`config.mk`:
```
export PLATFORM = ihp-sg13g2
export DESIGN_NAME = control_unit_flat
export DESIGN_NICKNAME = d
export VERILOG_FILES = /design/src/rtl/control_unit_if.sv /design/src/rtl/control_unit.sv /design/src/flat_wrapper.sv
export SDC_FILE = /design/constraint.sdc
export NUM_CORES = 1
export LEC_CHECK = 0
export ABC_AREA = 1
export BUFFER_PORTS_ARGS = -buffer_cell sg13g2_buf_4
export CAP_MARGIN = 20
export CELL_PAD_IN_SITES_DETAIL_PLACEMENT = 0
export CELL_PAD_IN_SITES_GLOBAL_PLACEMENT = 1
export CORE_UTILIZATION = 43
export CTS_CLUSTER_SIZE = 5
export DETAILED_ROUTE_END_ITERATION = 8
export GPL_ROUTABILITY_DRIVEN = 0
export MAX_ROUTING_LAYER = Metal4
export PLACE_DENSITY = 0.93
export SLEW_MARGIN = 0
export SYNTH_ARGS = -nofsm -noshare
export SYNTH_HDL_FRONTEND = slang
export SYNTH_SLANG_ARGS = --single-unit
```
`constraint.sdc`:
```
create_clock -name clk -period 1.4 [get_ports clk]
set_input_delay 0.42 -clock clk [delete_from_list [all_inputs] [get_ports clk]]
set_output_delay 0.42 -clock clk [all_outputs]
set_load 0.01 [all_outputs]
```
`src/rtl/control_unit_if.sv`:
```
// Instruction-memory and ALU bus between control_unit (master) and its
// memory/ALU neighbours (slave).
interface control_unit_if;
    logic [7:0]  imem_addr;
    logic        imem_rd;
    logic [15:0] imem_data;
    logic        imem_valid;
    logic [3:0]  alu_opcode;
    logic        alu_type;
    logic [7:0]  alu_reg1;
    logic [7:0]  alu_reg2;
    logic [7:0]  alu_pc;
    logic [7:0]  alu_jmpAdd;
    logic [7:0]  exc_out;
    logic [7:0]  exc_jmpAdd;
    logic        load;

    modport master (
        output imem_addr, imem_rd, alu_opcode, alu_type, alu_reg1, alu_reg2, alu_pc, alu_jmpAdd,
        input  imem_data, imem_valid, exc_out, exc_jmpAdd, load
    );

    modport slave (
        input  imem_addr, imem_rd, alu_opcode, alu_type, alu_reg1, alu_reg2, alu_pc, alu_jmpAdd,
        output imem_data, imem_valid, exc_out, exc_jmpAdd, load
    );
endinterface

```
`src/rtl/control_unit.sv`:
```
// Multi-cycle FETCH/DECODE/EXEC/WB sequencer feeding the 8-bit ALU.
// Define CTRL_RETIRE_CNT_EN to build the 16-bit retired-instruction counter.
module control_unit #(
    parameter logic [7:0] RST_PC = 8'h00
) (
    input  logic           clk,
    input  logic           rst,
    input  logic           run,
    control_unit_if.master bus,
    output logic [7:0]     pc,
    output logic           retire,
    output logic           halted,
    output logic [15:0]    instret
);
    typedef enum logic [2:0] {
        S_IDLE, S_FETCH, S_DECODE, S_EXEC, S_WB, S_HALT
    } state_e;

    state_e      state_q, state_d;
    logic [7:0]  pc_q, pc_d;
    logic [15:0] ir_q, ir_d;
    logic [7:0]  rf_q [4];
    logic        rf_we;
    logic [7:0]  rf_wdata;
    logic        retire_q, retire_d;
    logic [3:0]  alu_opcode_q, alu_opcode_d;
    logic        alu_type_q, alu_type_d;
    logic [7:0]  alu_reg1_q, alu_reg1_d;
    logic [7:0]  alu_reg2_q, alu_reg2_d;
    logic [7:0]  alu_pc_q, alu_pc_d;
    logic [7:0]  alu_jmpAdd_q, alu_jmpAdd_d;

    always_comb begin
        // NOTE: every output of this block gets a default first so no path can infer a latch.
        state_d      = state_q;
        pc_d         = pc_q;
        ir_d         = ir_q;
        rf_we        = 1'b0;
        rf_wdata     = bus.exc_out;
        retire_d     = 1'b0;
        alu_opcode_d = alu_opcode_q;
        alu_type_d   = alu_type_q;
        alu_reg1_d   = alu_reg1_q;
        alu_reg2_d   = alu_reg2_q;
        alu_pc_d     = alu_pc_q;
        alu_jmpAdd_d = alu_jmpAdd_q;

        case (state_q)
            S_IDLE:   if (run) state_d = S_FETCH;
            S_FETCH:  state_d = S_DECODE;
            S_DECODE: begin
                if (bus.imem_valid) begin
                    ir_d    = bus.imem_data;
                    state_d = S_EXEC;
                end
            end
            S_EXEC: begin
                alu_opcode_d = ir_q[15:12];
                alu_type_d   = ir_q[11];
                alu_reg1_d   = rf_q[ir_q[10:9]];
                alu_reg2_d   = rf_q[ir_q[8:7]];
                alu_pc_d     = pc_q;
                alu_jmpAdd_d = ir_q[7:0];
                state_d      = S_WB;
            end
            S_WB: begin
                retire_d = 1'b1;
                state_d  = S_FETCH;
                if (!ir_q[11]) begin
                    rf_we = 1'b1;
                    pc_d  = bus.load ? bus.exc_jmpAdd : pc_q + 8'd1;
                end else begin
                    case (ir_q[15:12])
                        4'h0: pc_d = bus.exc_jmpAdd;
                        4'h1: begin
                            rf_we = 1'b1;
                            pc_d  = bus.exc_jmpAdd;
                        end
                        4'h2: begin
                            rf_we    = 1'b1;
                            rf_wdata = ir_q[7:0];
                            pc_d     = pc_q + 8'd1;
                        end
                        4'hF:    state_d = S_HALT;
                        default: pc_d = pc_q + 8'd1;
                    endcase
                end
            end
            S_HALT:  state_d = S_HALT;
            default: state_d = S_IDLE;
        endcase
    end

    always_ff @(posedge clk) begin
        if (rst) begin
            state_q      <= S_IDLE;
            pc_q         <= RST_PC;
            ir_q         <= '0;
            retire_q     <= 1'b0;
            alu_opcode_q <= '0;
            alu_type_q   <= 1'b0;
            alu_reg1_q   <= '0;
            alu_reg2_q   <= '0;
            alu_pc_q     <= '0;
            alu_jmpAdd_q <= '0;
            for (int i = 0; i < 4; i++) rf_q[i] <= '0;
        end else begin
            state_q      <= state_d;
            pc_q         <= pc_d;
            ir_q         <= ir_d;
            retire_q     <= retire_d;
            alu_opcode_q <= alu_opcode_d;
            alu_type_q   <= alu_type_d;
            alu_reg1_q   <= alu_reg1_d;
            alu_reg2_q   <= alu_reg2_d;
            alu_pc_q     <= alu_pc_d;
            alu_jmpAdd_q <= alu_jmpAdd_d;
            if (rf_we) rf_q[ir_q[10:9]] <= rf_wdata;
        end
    end

`ifdef CTRL_RETIRE_CNT_EN
    logic [15:0] instret_q;

    // Counts at the WB edge so the new value appears together with the retire pulse.
    always_ff @(posedge clk) begin
        if (rst)           instret_q <= '0;
        else if (retire_d) instret_q <= instret_q + 16'd1;
    end

    assign instret = instret_q;
`else
    assign instret = 16'h0000;
`endif

    assign bus.imem_addr  = pc_q;
    assign bus.imem_rd    = (state_q == S_FETCH);
    assign bus.alu_opcode = alu_opcode_q;
    assign bus.alu_type   = alu_type_q;
    assign bus.alu_reg1   = alu_reg1_q;
    assign bus.alu_reg2   = alu_reg2_q;
    assign bus.alu_pc     = alu_pc_q;
    assign bus.alu_jmpAdd = alu_jmpAdd_q;
    assign pc             = pc_q;
    assign retire         = retire_q;
    assign halted         = (state_q == S_HALT);
endmodule

```
`src/flat_wrapper.sv`:
```
// flat-port wrapper written by rule: the top's interface ports become plain ports
module control_unit_flat 
#(
    parameter logic [7:0] RST_PC = 8'h00
)
  (clk, rst, run, pc, retire, halted, instret, bus_imem_addr, bus_imem_rd, bus_alu_opcode, bus_alu_type, bus_alu_reg1, bus_alu_reg2, bus_alu_pc, bus_alu_jmpAdd, bus_imem_data, bus_imem_valid, bus_exc_out, bus_exc_jmpAdd, bus_load);
  control_unit_if bus_i ();
  input  logic clk;
  input  logic rst;
  input  logic run;
  output logic [7:0] pc;
  output logic retire;
  output logic halted;
  output logic [15:0] instret;
  output wire logic [$bits(bus_i.imem_addr)-1:0] bus_imem_addr;
  output wire logic [$bits(bus_i.imem_rd)-1:0] bus_imem_rd;
  output wire logic [$bits(bus_i.alu_opcode)-1:0] bus_alu_opcode;
  output wire logic [$bits(bus_i.alu_type)-1:0] bus_alu_type;
  output wire logic [$bits(bus_i.alu_reg1)-1:0] bus_alu_reg1;
  output wire logic [$bits(bus_i.alu_reg2)-1:0] bus_alu_reg2;
  output wire logic [$bits(bus_i.alu_pc)-1:0] bus_alu_pc;
  output wire logic [$bits(bus_i.alu_jmpAdd)-1:0] bus_alu_jmpAdd;
  input wire logic [$bits(bus_i.imem_data)-1:0] bus_imem_data;
  input wire logic [$bits(bus_i.imem_valid)-1:0] bus_imem_valid;
  input wire logic [$bits(bus_i.exc_out)-1:0] bus_exc_out;
  input wire logic [$bits(bus_i.exc_jmpAdd)-1:0] bus_exc_jmpAdd;
  input wire logic [$bits(bus_i.load)-1:0] bus_load;
  assign bus_imem_addr = bus_i.imem_addr;
  assign bus_imem_rd = bus_i.imem_rd;
  assign bus_alu_opcode = bus_i.alu_opcode;
  assign bus_alu_type = bus_i.alu_type;
  assign bus_alu_reg1 = bus_i.alu_reg1;
  assign bus_alu_reg2 = bus_i.alu_reg2;
  assign bus_alu_pc = bus_i.alu_pc;
  assign bus_alu_jmpAdd = bus_i.alu_jmpAdd;
  assign bus_i.imem_data = bus_imem_data;
  assign bus_i.imem_valid = bus_imem_valid;
  assign bus_i.exc_out = bus_exc_out;
  assign bus_i.exc_jmpAdd = bus_exc_jmpAdd;
  assign bus_i.load = bus_load;
  control_unit #(.RST_PC(RST_PC)) u_core (.clk(clk), .rst(rst), .run(run), .bus(bus_i), .pc(pc), .retire(retire), .halted(halted), .instret(instret));
endmodule
```
==> metrics, run 1 <==
Seq pwr share 55.6%; GRT Overall Usage about 11%; failing checks fanout limit; wire per inst roughly 23 um; Sequential cell area around 4800 um2; Cells after Synth roughly 610; Taps Inserted 0; Area Overhead vs Synth 34.5%; final setup fails 0; post-synthesis compound-gate area fraction about a fifth; outcome complete, but fails checks; area of the mapped netlist between 9000 and 10,000 um2; Final Cycle Share between 90% and 100%; critical hold path startpoint u_core.rf_q[1][5]$_SDFFCE_PN0P_; Die Wd roughly 180 um; initial antenna violation count 0; CTS H-tree lvls 4; placed cells between 800 and 900; Initial DRC Count 210; worst r2r src u_core.state_q[1]$_SDFFE_PP0P_; Multi-input gate area about 3400 um2; post-route ant nets 0; RSZ-0062 raised after global routing false; Cell Rows 37; most common cell after layout, fill and taps aside nand2_1; Core ar. 20,200 um2; largest family of logic cells by synthesized area compound AO/OA/AOI/OAI gates; Yosys reg bits 97; largest net degree at the start of global routing 17; DP Wirelength roughly 16,000 um; share of layout cells above drive strength 1 a little under a fifth; leakage 586 nW; Critical Path AT ~1.4 ns; Port-buffer cells between 90 and 100; clk_skew about 0.0086 ns; crit path launch u_core.state_q[1]$_SDFFE_PP0P_; Crit Path Class flip-flop to flip-flop; cell taking the most area after synthesis dfrbpq_1; YS warnings 1; Initial Util between 40% and 50%; Cell variety after synth 25; CP startpoint kind flip-flop; vias in the first global route about 4,600; first-pass GRT wire length 30,000 um; r2r setup slk 0.12 ns; IO Pins 109; CTS tree done; cts hold-fix bufs 0; Worst VDD drop 0.0147 V; r2r worst-path depth 9; diodes inserted 0; TNS Setup 0 ns; combinational power share between 7 and 8%; pwr dens 587 nW/um2; NetSw about 1.2 mW; final slew viol count 0; post-synthesis xor/xnor area fraction 0%; final non-filler cell total between 800 and 900; reg-to-reg endpoint u_core.rf_q[3][7]$_DFFE_PP_; Syn Area/Cell 14.7 um2; filler instances about 1,100; clk sinks a little under 100; Critical Path End u_core.rf_q[3][7]$_DFFE_PP_; commonest non-fill, non-tap cells in the layout nand2_1 (106), buf_4 (97), dfrbpq_1 (97), tiehi (97), o21ai_1 (93); Skew-Pair Late Insertion Delay 0.29 ns; Setup crit end kind flip-flop; simple-gate share of the synthesized area around 18%; Residual DRC 0; Main synth FF type dfrbpq_1; Int Pwr between 5 and 6 mW; FMAX 783 MHz; Hold Crit Class flip-flop to flip-flop; routed vias/inst roughly 5.3; top cells by area, synth dfrbpq_1 (53%), o21ai_1 (9.4%), nand2_1 (8.5%); Worst-Margin Slew about 0.38 ns; die outline height ~180 um; max cap viols 0; clk buf depth 2; CP required between 1.5 and 2 ns; Clock transition at path regs 0.03 ns; Switching Share 17.3%; worst-path fanout max 8; clock share of power between 30% and 40%; Pwr Total roughly 7.1 mW; final hold vios 0; TritonRoute pass-1 iters 4; CTS Buf Count 17; die footprint around 32,000 um2; Final Net Count between 800 and 900; aggregate routed wire length 19,400 um; post-synthesis sequential area ratio ~53%; CTS root buf buf_8; Relative slew margins ~85%; Remaining Overflow, GRT 0; fin crit period between 1 and 1.5 ns; pins over their fanout limit 1; Synth top area share a little over half; proportion of synthesized area in mux cells 0%; routed vias around 4,500
## registers in the layout, summed over array words and instances, names as in the netlist, 3 cells and up
name	flops
u_core.bus.alu_reg1	8
u_core.bus.alu_opcode	4
u_core.state_q	3
u_core.bus.imem_addr	8
u_core.bus.alu_reg2	8
u_core.bus.alu_pc	8
u_core.bus.alu_jmpAdd	8
u_core.rf_q	32
u_core.ir_q	16
## metal layers
layer   GRT usage (%)  wire length [um]  part of all wire, %  vias to the layer above
Metal1              -                 -                    -                     2423
Metal2           20.1              9960                   51                     1988
Metal3           13.1              8700                   45                      110
Metal4          0.252               700                  3.6                        0
Metal5              -                 0                    0                        -
## power by group through the flow
stage / Clock [mW] / Combinational [mW] / Sequential, mW
after floorplan: 0 / 0.301 / 3.99
after global placement: 0 / 0.541 / 3.99
after detailed placement: 0 / 0.556 / 3.99
after CTS: 2.64 / 0.561 / 3.96
after global routing: 2.75 / 0.628 / 3.97
final: 2.60 / 0.566 / 3.96
## final cells by class
cell class                      count  area share (%)
Inverter                           64            3.13
Timing Repair Buffer              159            16.3
Multi-Input combinational cell    386            27.8
Clock buffer                       17            6.18
Sequential cell                    97            39.2
Clock inverter                     15           0.673
Tie cell                          113            6.76
## through the flow
stage               setup WS, ns  utilization, %  hold WS (ns)  cell area [um2]
floorplan                  0.196               -         0.270             9820
CTS                       0.0668            59.9         0.279            12100
global route             0.00776            60.0         0.281            12100
global placement           0.113            55.8         0.283            11300
finish                     0.123            60.0         0.291            12100
detailed placement        0.0894            55.8         0.287            11300
## critical path, stage by stage (launching register included)
cell,delay [ns]
dfrbpq_1,0.22
inv_4,0.05
nand3_1,0.08
buf_2,0.14
nor2_2,0.10
nand3_1,0.13
nand2_2,0.09
nand2_2,0.11
buf_4,0.13
o21ai_1,0.11
## cell usage after synthesis (3+ instances only)
library cell  count
dfrbpq_1         97
nand3_1          31
o21ai_1          93
inv_1            58
nand2b_1          8
nand2_1         106
buf_2             3
inv_2             3
nor2b_1           3
nor2_1           11
buf_1            56
a21oi_1          84
a22oi_1          16
nand2_2          17
nor3_1            7
nor2_2            6
## repair_timing
| item | 4_1_cts | 5_1_grt |
|---|---|---|
| setup buffers | 0 | 2 |
| resized for setup | 0 | 1 |
| setup endpoints to repair | 0 | 2 |
## worst min path at each step
stage	end	slack, ns	depth (start not counted)
5_1_grt	u_core.retire$_SDFF_PP0_	0.28	2
3_5_place_dp	u_core.rf_q[1][5]$_SDFFCE_PN0P_	0.29	2
2_1_floorplan	u_core.rf_q[0][1]$_SDFFCE_PN0P_	0.27	2
6_report	u_core.rf_q[1][5]$_SDFFCE_PN0P_	0.29	2
4_1_cts	u_core.retire$_SDFF_PP0_	0.28	2
3_3_place_gp	u_core.rf_q[1][5]$_SDFFCE_PN0P_	0.28	2
## cell families after synthesis
family | count (synthesis)
buf+inv | 127
flops | 97
simple gates | 193
other cells | 2
compound gates | 193
Power figures use the tool's default switching activity.
==> inputs of run 2 (changes only) <==
--- a/config.mk
+++ b/config.mk
@@ -8,7 +8,7 @@
 export ABC_AREA = 1
 export BUFFER_PORTS_ARGS = -buffer_cell sg13g2_buf_4
 export CAP_MARGIN = 20
-export CELL_PAD_IN_SITES_DETAIL_PLACEMENT = 0
+export CELL_PAD_IN_SITES_DETAIL_PLACEMENT = 1
 export CELL_PAD_IN_SITES_GLOBAL_PLACEMENT = 1
 export CORE_UTILIZATION = 43
 export CTS_CLUSTER_SIZE = 5
==> run 2 against run 1 <==
Effect of this change: routed wire length increased by 28%; global-route usage grew 3.4 points; non-clock buffer count did not move; sequential power is essentially flat; the run still ends with fanout limit unresolved.
==> metrics, run 2 (same netlist as run 1, synthesis figures left out) <==
Residual DRC 0; cts hold-fix bufs 0; diodes inserted 0; CTS tree done; hold depth 2; failing checks fanout limit; Worst VDD drop roughly 0.035 V; pins over their fanout limit 1; Die Wd ~180 um; share of layout cells above drive strength 1 about a fifth; clk buf depth 2; pwr dens about 600 nW/um2; clk_skew approximately 0.013 ns; die footprint between 30,000 and 40,000 um2; cell family with most CP delay simple AND/OR/NAND/NOR gates; fin crit period between 1 and 1.5 ns; Crit Path Class flip-flop to flip-flop; Setup crit end kind flip-flop; Taps Inserted 0; Clock transition at path regs 0.03 ns; Initial DRC Count 253; IO Pins 109; CP Buf/Inv Count 5; Core ar. just over 20,000 um2; worst-path fanout max 8; placed cells approximately 820; largest net degree at the start of global routing 17; first-pass GRT wire length 38,600 um; CP max-delay cell dfrbpq_1; TNS Setup 0 ns; aggregate routed wire length 24,700 um; CTS root buf buf_8; CP startpoint kind flip-flop; Largest Register u_core.rf_q; commonest non-fill, non-tap cells in the layout nand2_1 (106), buf_4 (99), dfrbpq_1 (97), tiehi (97), o21ai_1 (93); DP Wirelength roughly 19,000 um; GRT Overall Usage around 15%; CP required between 1.5 and 2 ns; r2r worst-path depth 11; Pwr Total a little over 7 mW; initial antenna violation count 0; Relative slew margins between 80% and 90%; outcome complete, but fails checks; Final Net Count 875; CTS H-tree lvls 4; final hold vios 0; CTS Buf Count 17; Critical Path AT roughly 1.5 ns; vias in the first global route around 5,200; Worst-Margin Slew around 0.37 ns; routed vias/inst 5.84; Placed Area approximately 11,000 um2; CP cell instances inv_4, nand3_1, buf_4, nor2_2, nand3_1, buf_1, nor2_2, buf_1, inv_4, nand3_1, nand2_1; DP Worst Slack between 0.05 and 0.06 ns; post-route ant nets 0; fin worst setup slack between 0.05 and 0.06 ns; Remaining Overflow, GRT 0; Cell Rows 37; Final Cycle Share 96.0%; final non-filler cell total roughly 850; Area Overhead vs Synth 34.6%; FMAX between 700 and 800 MHz; Port-buffer cells 92; Initial Util about 45%; most common cell after layout, fill and taps aside nand2_1; max cap viols 0; routed vias between 4,000 and 5,000; final slew viol count 0; final setup fails 0; Finished Cell Area approximately 12,000 um2; Hold Crit Class primary input to flip-flop; TritonRoute pass-1 iters 4; biggest regs u_core.rf_q (32), u_core.ir_q (16); Skew-Pair Late Insertion Delay about 0.30 ns; Levels on crit path 11; leakage 487 nW; clk sinks 97; die outline height about 180 um; wire per inst 29.0 um; max incr delay on CP between 0.2 and 0.25 ns; max FFs per register 32; cell mode on critical path nand3_1
## run 2: cell count changes in the layout (fill, tap and decap cells not counted)
cell / delta
a21oi_1: -1
a21oi_2: +1
buf_2: -2
buf_4: +2
inv_1: +1
inv_2: -1
## run 2: layout make-up
type                            count  area, um2
Sequential cell                    97       4750
Clock buffer                       17        749
Clock inverter                     15       81.6
Tie cell                          113        820
Fill cell                        1390       8070
Timing Repair Buffer              159       1990
Inverter                           64        377
Multi-Input combinational cell    386       3370
## run 2: layer usage
layer	vias to the layer above	routed length, um	track usage, %
Metal5	-	0	-
Metal4	0	920	0.461
Metal3	142	9820	14.8
Metal2	2397	14000	29.0
Metal1	2429	-	-
## run 2: what timing repair did
item                                   4_1_cts  5_1_grt
setup endpoints to repair                    0        9
setup buffers                                0        2
gates resized for setup                      0        3
endpoints found under the hold margin        0        0
## run 2: final timing paths
kind	slack [ns]	startpoint	endpoint
max	0.06	u_core.state_q[1]$_SDFFE_PP0P_	u_core.rf_q[1][0]$_SDFFCE_PN0P_
min	0.29	rst	u_core.retire$_SDFF_PP0_
max reg2reg	0.06	u_core.state_q[1]$_SDFFE_PP0P_	u_core.rf_q[1][0]$_SDFFCE_PN0P_
min reg2reg	0.31	u_core.rf_q[1][5]$_SDFFCE_PN0P_	u_core.rf_q[1][5]$_SDFFCE_PN0P_
## run 2: worst reg2reg max path, stage delays in order, from the launching register on
cell and delay (ns):
dfrbpq_1 0.22, inv_4 0.05, nand3_1 0.10, buf_4 0.12, nor2_2 0.09, nand3_1 0.16
buf_1 0.12, nor2_2 0.09, buf_1 0.12, inv_4 0.06, nand3_1 0.05, nand2_1 0.05
## run 2: through the flow
step / hold slack (ns) / util [%]
floorplan: 0.270 / -
global placement: 0.283 / 55.8
detailed placement: 0.286 / 55.8
CTS: 0.273 / 59.9
global route: 0.247 / 60.1
finish: 0.285 / 60.1
## run 2: power by group
| part | internal, mW | switching, mW | total, mW |
|---|---|---|---|
| Clock | 1.74 | 0.915 | 2.66 |
| Combinational | 0.243 | 0.359 | 0.603 |
| Sequential | 3.90 | 0.0597 | 3.96 |
| Total | 5.89 | 1.33 | 7.23 |
==> inputs of run 3 (changes only) <==
--- a/config.mk
+++ b/config.mk
@@ -10,12 +10,12 @@
 export CAP_MARGIN = 20
 export CELL_PAD_IN_SITES_DETAIL_PLACEMENT = 1
 export CELL_PAD_IN_SITES_GLOBAL_PLACEMENT = 1
-export CORE_UTILIZATION = 43
+export CORE_UTILIZATION = 39
 export CTS_CLUSTER_SIZE = 5
 export DETAILED_ROUTE_END_ITERATION = 8
 export GPL_ROUTABILITY_DRIVEN = 0
 export MAX_ROUTING_LAYER = Metal4
-export PLACE_DENSITY = 0.93
+export PLACE_DENSITY = 0.89
 export SLEW_MARGIN = 0
 export SYNTH_ARGS = -nofsm -noshare
 export SYNTH_HDL_FRONTEND = slang
==> constraint.sdc (replaced) <==
create_clock -name clk -period 1.1 [get_ports clk]
set_input_delay 0.33 -clock clk [delete_from_list [all_inputs] [get_ports clk]]
set_output_delay 0.33 -clock clk [all_outputs]
set_load 0.01 [all_outputs]
==> run 3 against run 2 <==
Effect of this change: the run ends with fanout limit, setup timing unresolved; non-clock buffer count up 62; power up 32%; core utilization grew 0.23 points; combinational power is 72% higher.
==> metrics, run 3 (same netlist as run 1, synthesis figures left out) <==
Remaining Overflow, GRT 0; Relative slew margins between 90% and 100%; Final Net Count about 940; Hold Crit Class primary input to flip-flop; clk sinks a little under 100; Switching Share a little under 20%; final hold vios 0; NetSw 1.89 mW; max incr delay on CP about 0.2 ns; Crit Path Class flip-flop to flip-flop; pwr dens between 700 and 800 nW/um2; CP Buf/Inv Count 3; failing checks fanout limit, setup timing; Critical Path AT 1.54 ns; Initial Util 40.3%; cell mode on critical path nand3_1; Seq pwr share a little over half; DP Wirelength 19,100 um; Cell Rows 39; cts hold-fix bufs 0; CTS Buf Count 17; combinational power share 10.9%; Port-buffer cells between 90 and 100; outcome complete, but fails checks; aggregate routed wire length between 30,000 and 40,000 um; diodes inserted 0; CTS H-tree lvls 4; Worst VDD drop 0.0156 V; final slew viol count 0; cell family with most CP delay simple AND/OR/NAND/NOR gates; Die Wd approximately 190 um; wire per inst 34.9 um; Residual DRC 0; biggest regs u_core.rf_q (32), u_core.ir_q (16); commonest non-fill, non-tap cells in the layout buf_4 (102), tiehi (97), o21ai_1 (93), dfrbpq_1 (90), nand2_1 (82); Int Pwr between 7 and 8 mW; final non-filler cell total about 910; Core ar. ~22,000 um2; TritonRoute pass-1 iters 4; Setup crit end kind flip-flop; Worst-Margin Slew 0.236 ns; die outline height approximately 190 um; Clock transition at path regs 0.03 ns; Skew-Pair Late Insertion Delay between 0.3 and 0.4 ns; die footprint 35,000 um2; worst-path fanout max 4; Final Cycle Share 124%; CTS root buf buf_8; RSZ-0062 raised after global routing true; final core occ 60.3%; routed vias/inst about 6.1; largest net degree at the start of global routing 17; first-pass GRT wire length around 42,000 um; CP cell instances inv_4, nand3_1, buf_4, nor2_2, buf_2, nand3_1, a21oi_2, nand3_1, nand2_1; FMAX ~730 MHz; Taps Inserted 0; max cap viols 0; post-route ant nets 0; final setup fails approximately 50; fin crit period 1.37 ns; Largest Register u_core.rf_q; clk buf depth 2; CP startpoint kind flip-flop; max FFs per register 32; IO Pins ~110; Initial DRC Count 626; fin worst setup slack -0.266 ns; GRT Overall Usage between 10% and 20%; clk_skew roughly 0.015 ns; leakage about 560 nW; Pwr Total ~9.6 mW; initial antenna violation count 0; placed cells roughly 850; vias in the first global route around 5,400; routed vias 5,611; most common cell after layout, fill and taps aside buf_4; pins over their fanout limit 1; Area Overhead vs Synth 49.5%; clock share of power 36.2%; CP max-delay cell dfrbpq_2; CP required between 1 and 1.5 ns; Hold Slack about 0.23 ns; share of layout cells above drive strength 1 between 20% and 30%; CTS tree done
[run 3: cell count changes in the layout (fill, tap and decap cells not counted), sizes merged]
cell,delta
buf,+62
[run 3: per-layer routing]
metal | vias up | global-route usage (%) | wire [um]
Metal1 | 2552 | - | -
Metal2 | 2756 | 30.2 | 17700
Metal3 | 303 | 14.4 | 11300
Metal4 | 0 | 0.462 | 2840
Metal5 | - | - | 0
[run 3: what timing repair did]
action	4_1_cts	5_1_grt
endpoints found under the setup margin	67	85
setup buffers	19	19
pin swaps	29	28
gates resized for setup	48	73
[run 3: final timing paths]
| check | depth (start not counted) | slack, ns | end | startpoint |
|---|---|---|---|---|
| max | 9 | -0.27 | u_core.rf_q[3][6]$_DFFE_PP_ | u_core.state_q[0]$_SDFFE_PP0P_ |
| min | 3 | 0.23 | u_core.bus.imem_addr[1]$_SDFFE_PP0P_ | bus_exc_jmpAdd[1] |
| max reg2reg | 9 | -0.27 | u_core.rf_q[3][6]$_DFFE_PP_ | u_core.state_q[0]$_SDFFE_PP0P_ |
| min reg2reg | 2 | 0.31 | u_core.rf_q[1][5]$_SDFFCE_PN0P_ | u_core.rf_q[1][5]$_SDFFCE_PN0P_ |
[run 3: stage by stage]
step | area, um2 | setup slack [ns] | setup TNS [ns]
CTS | 12900 | -0.134 | -3.13
global placement | 11700 | -0.116 | -1.03
floorplan | 9830 | 0.0134 | 0
detailed placement | 11700 | -0.192 | -4.43
global route | 13500 | -0.335 | -10.58
finish | 13500 | -0.266 | -6.57
[run 3: power groups by stage]
stage	sequential [mW]	combinational, mW	clock [mW]
after detailed placement	5.09	0.790	0
after global placement	5.08	0.754	0
after CTS	5.05	0.864	3.39
final	5.06	1.04	3.46
after global routing	5.06	1.12	3.62
after floorplan	5.07	0.383	0
[run 3: cell type report]
type                       instances  area [um2]
clock inverter                    15        81.6
multi-input combinational        386        3560
fill                            1504        8870
timing repair buffer             221        3100
sequential                        97        4760
tie                              113         820
clock buffer                      17         749
inverter                          64         412
[run 3: tightest hold or removal path, stage by stage]
cell	delay (ns)
buf_4	0.06
a21oi_2	0.07
nor3_2	0.04
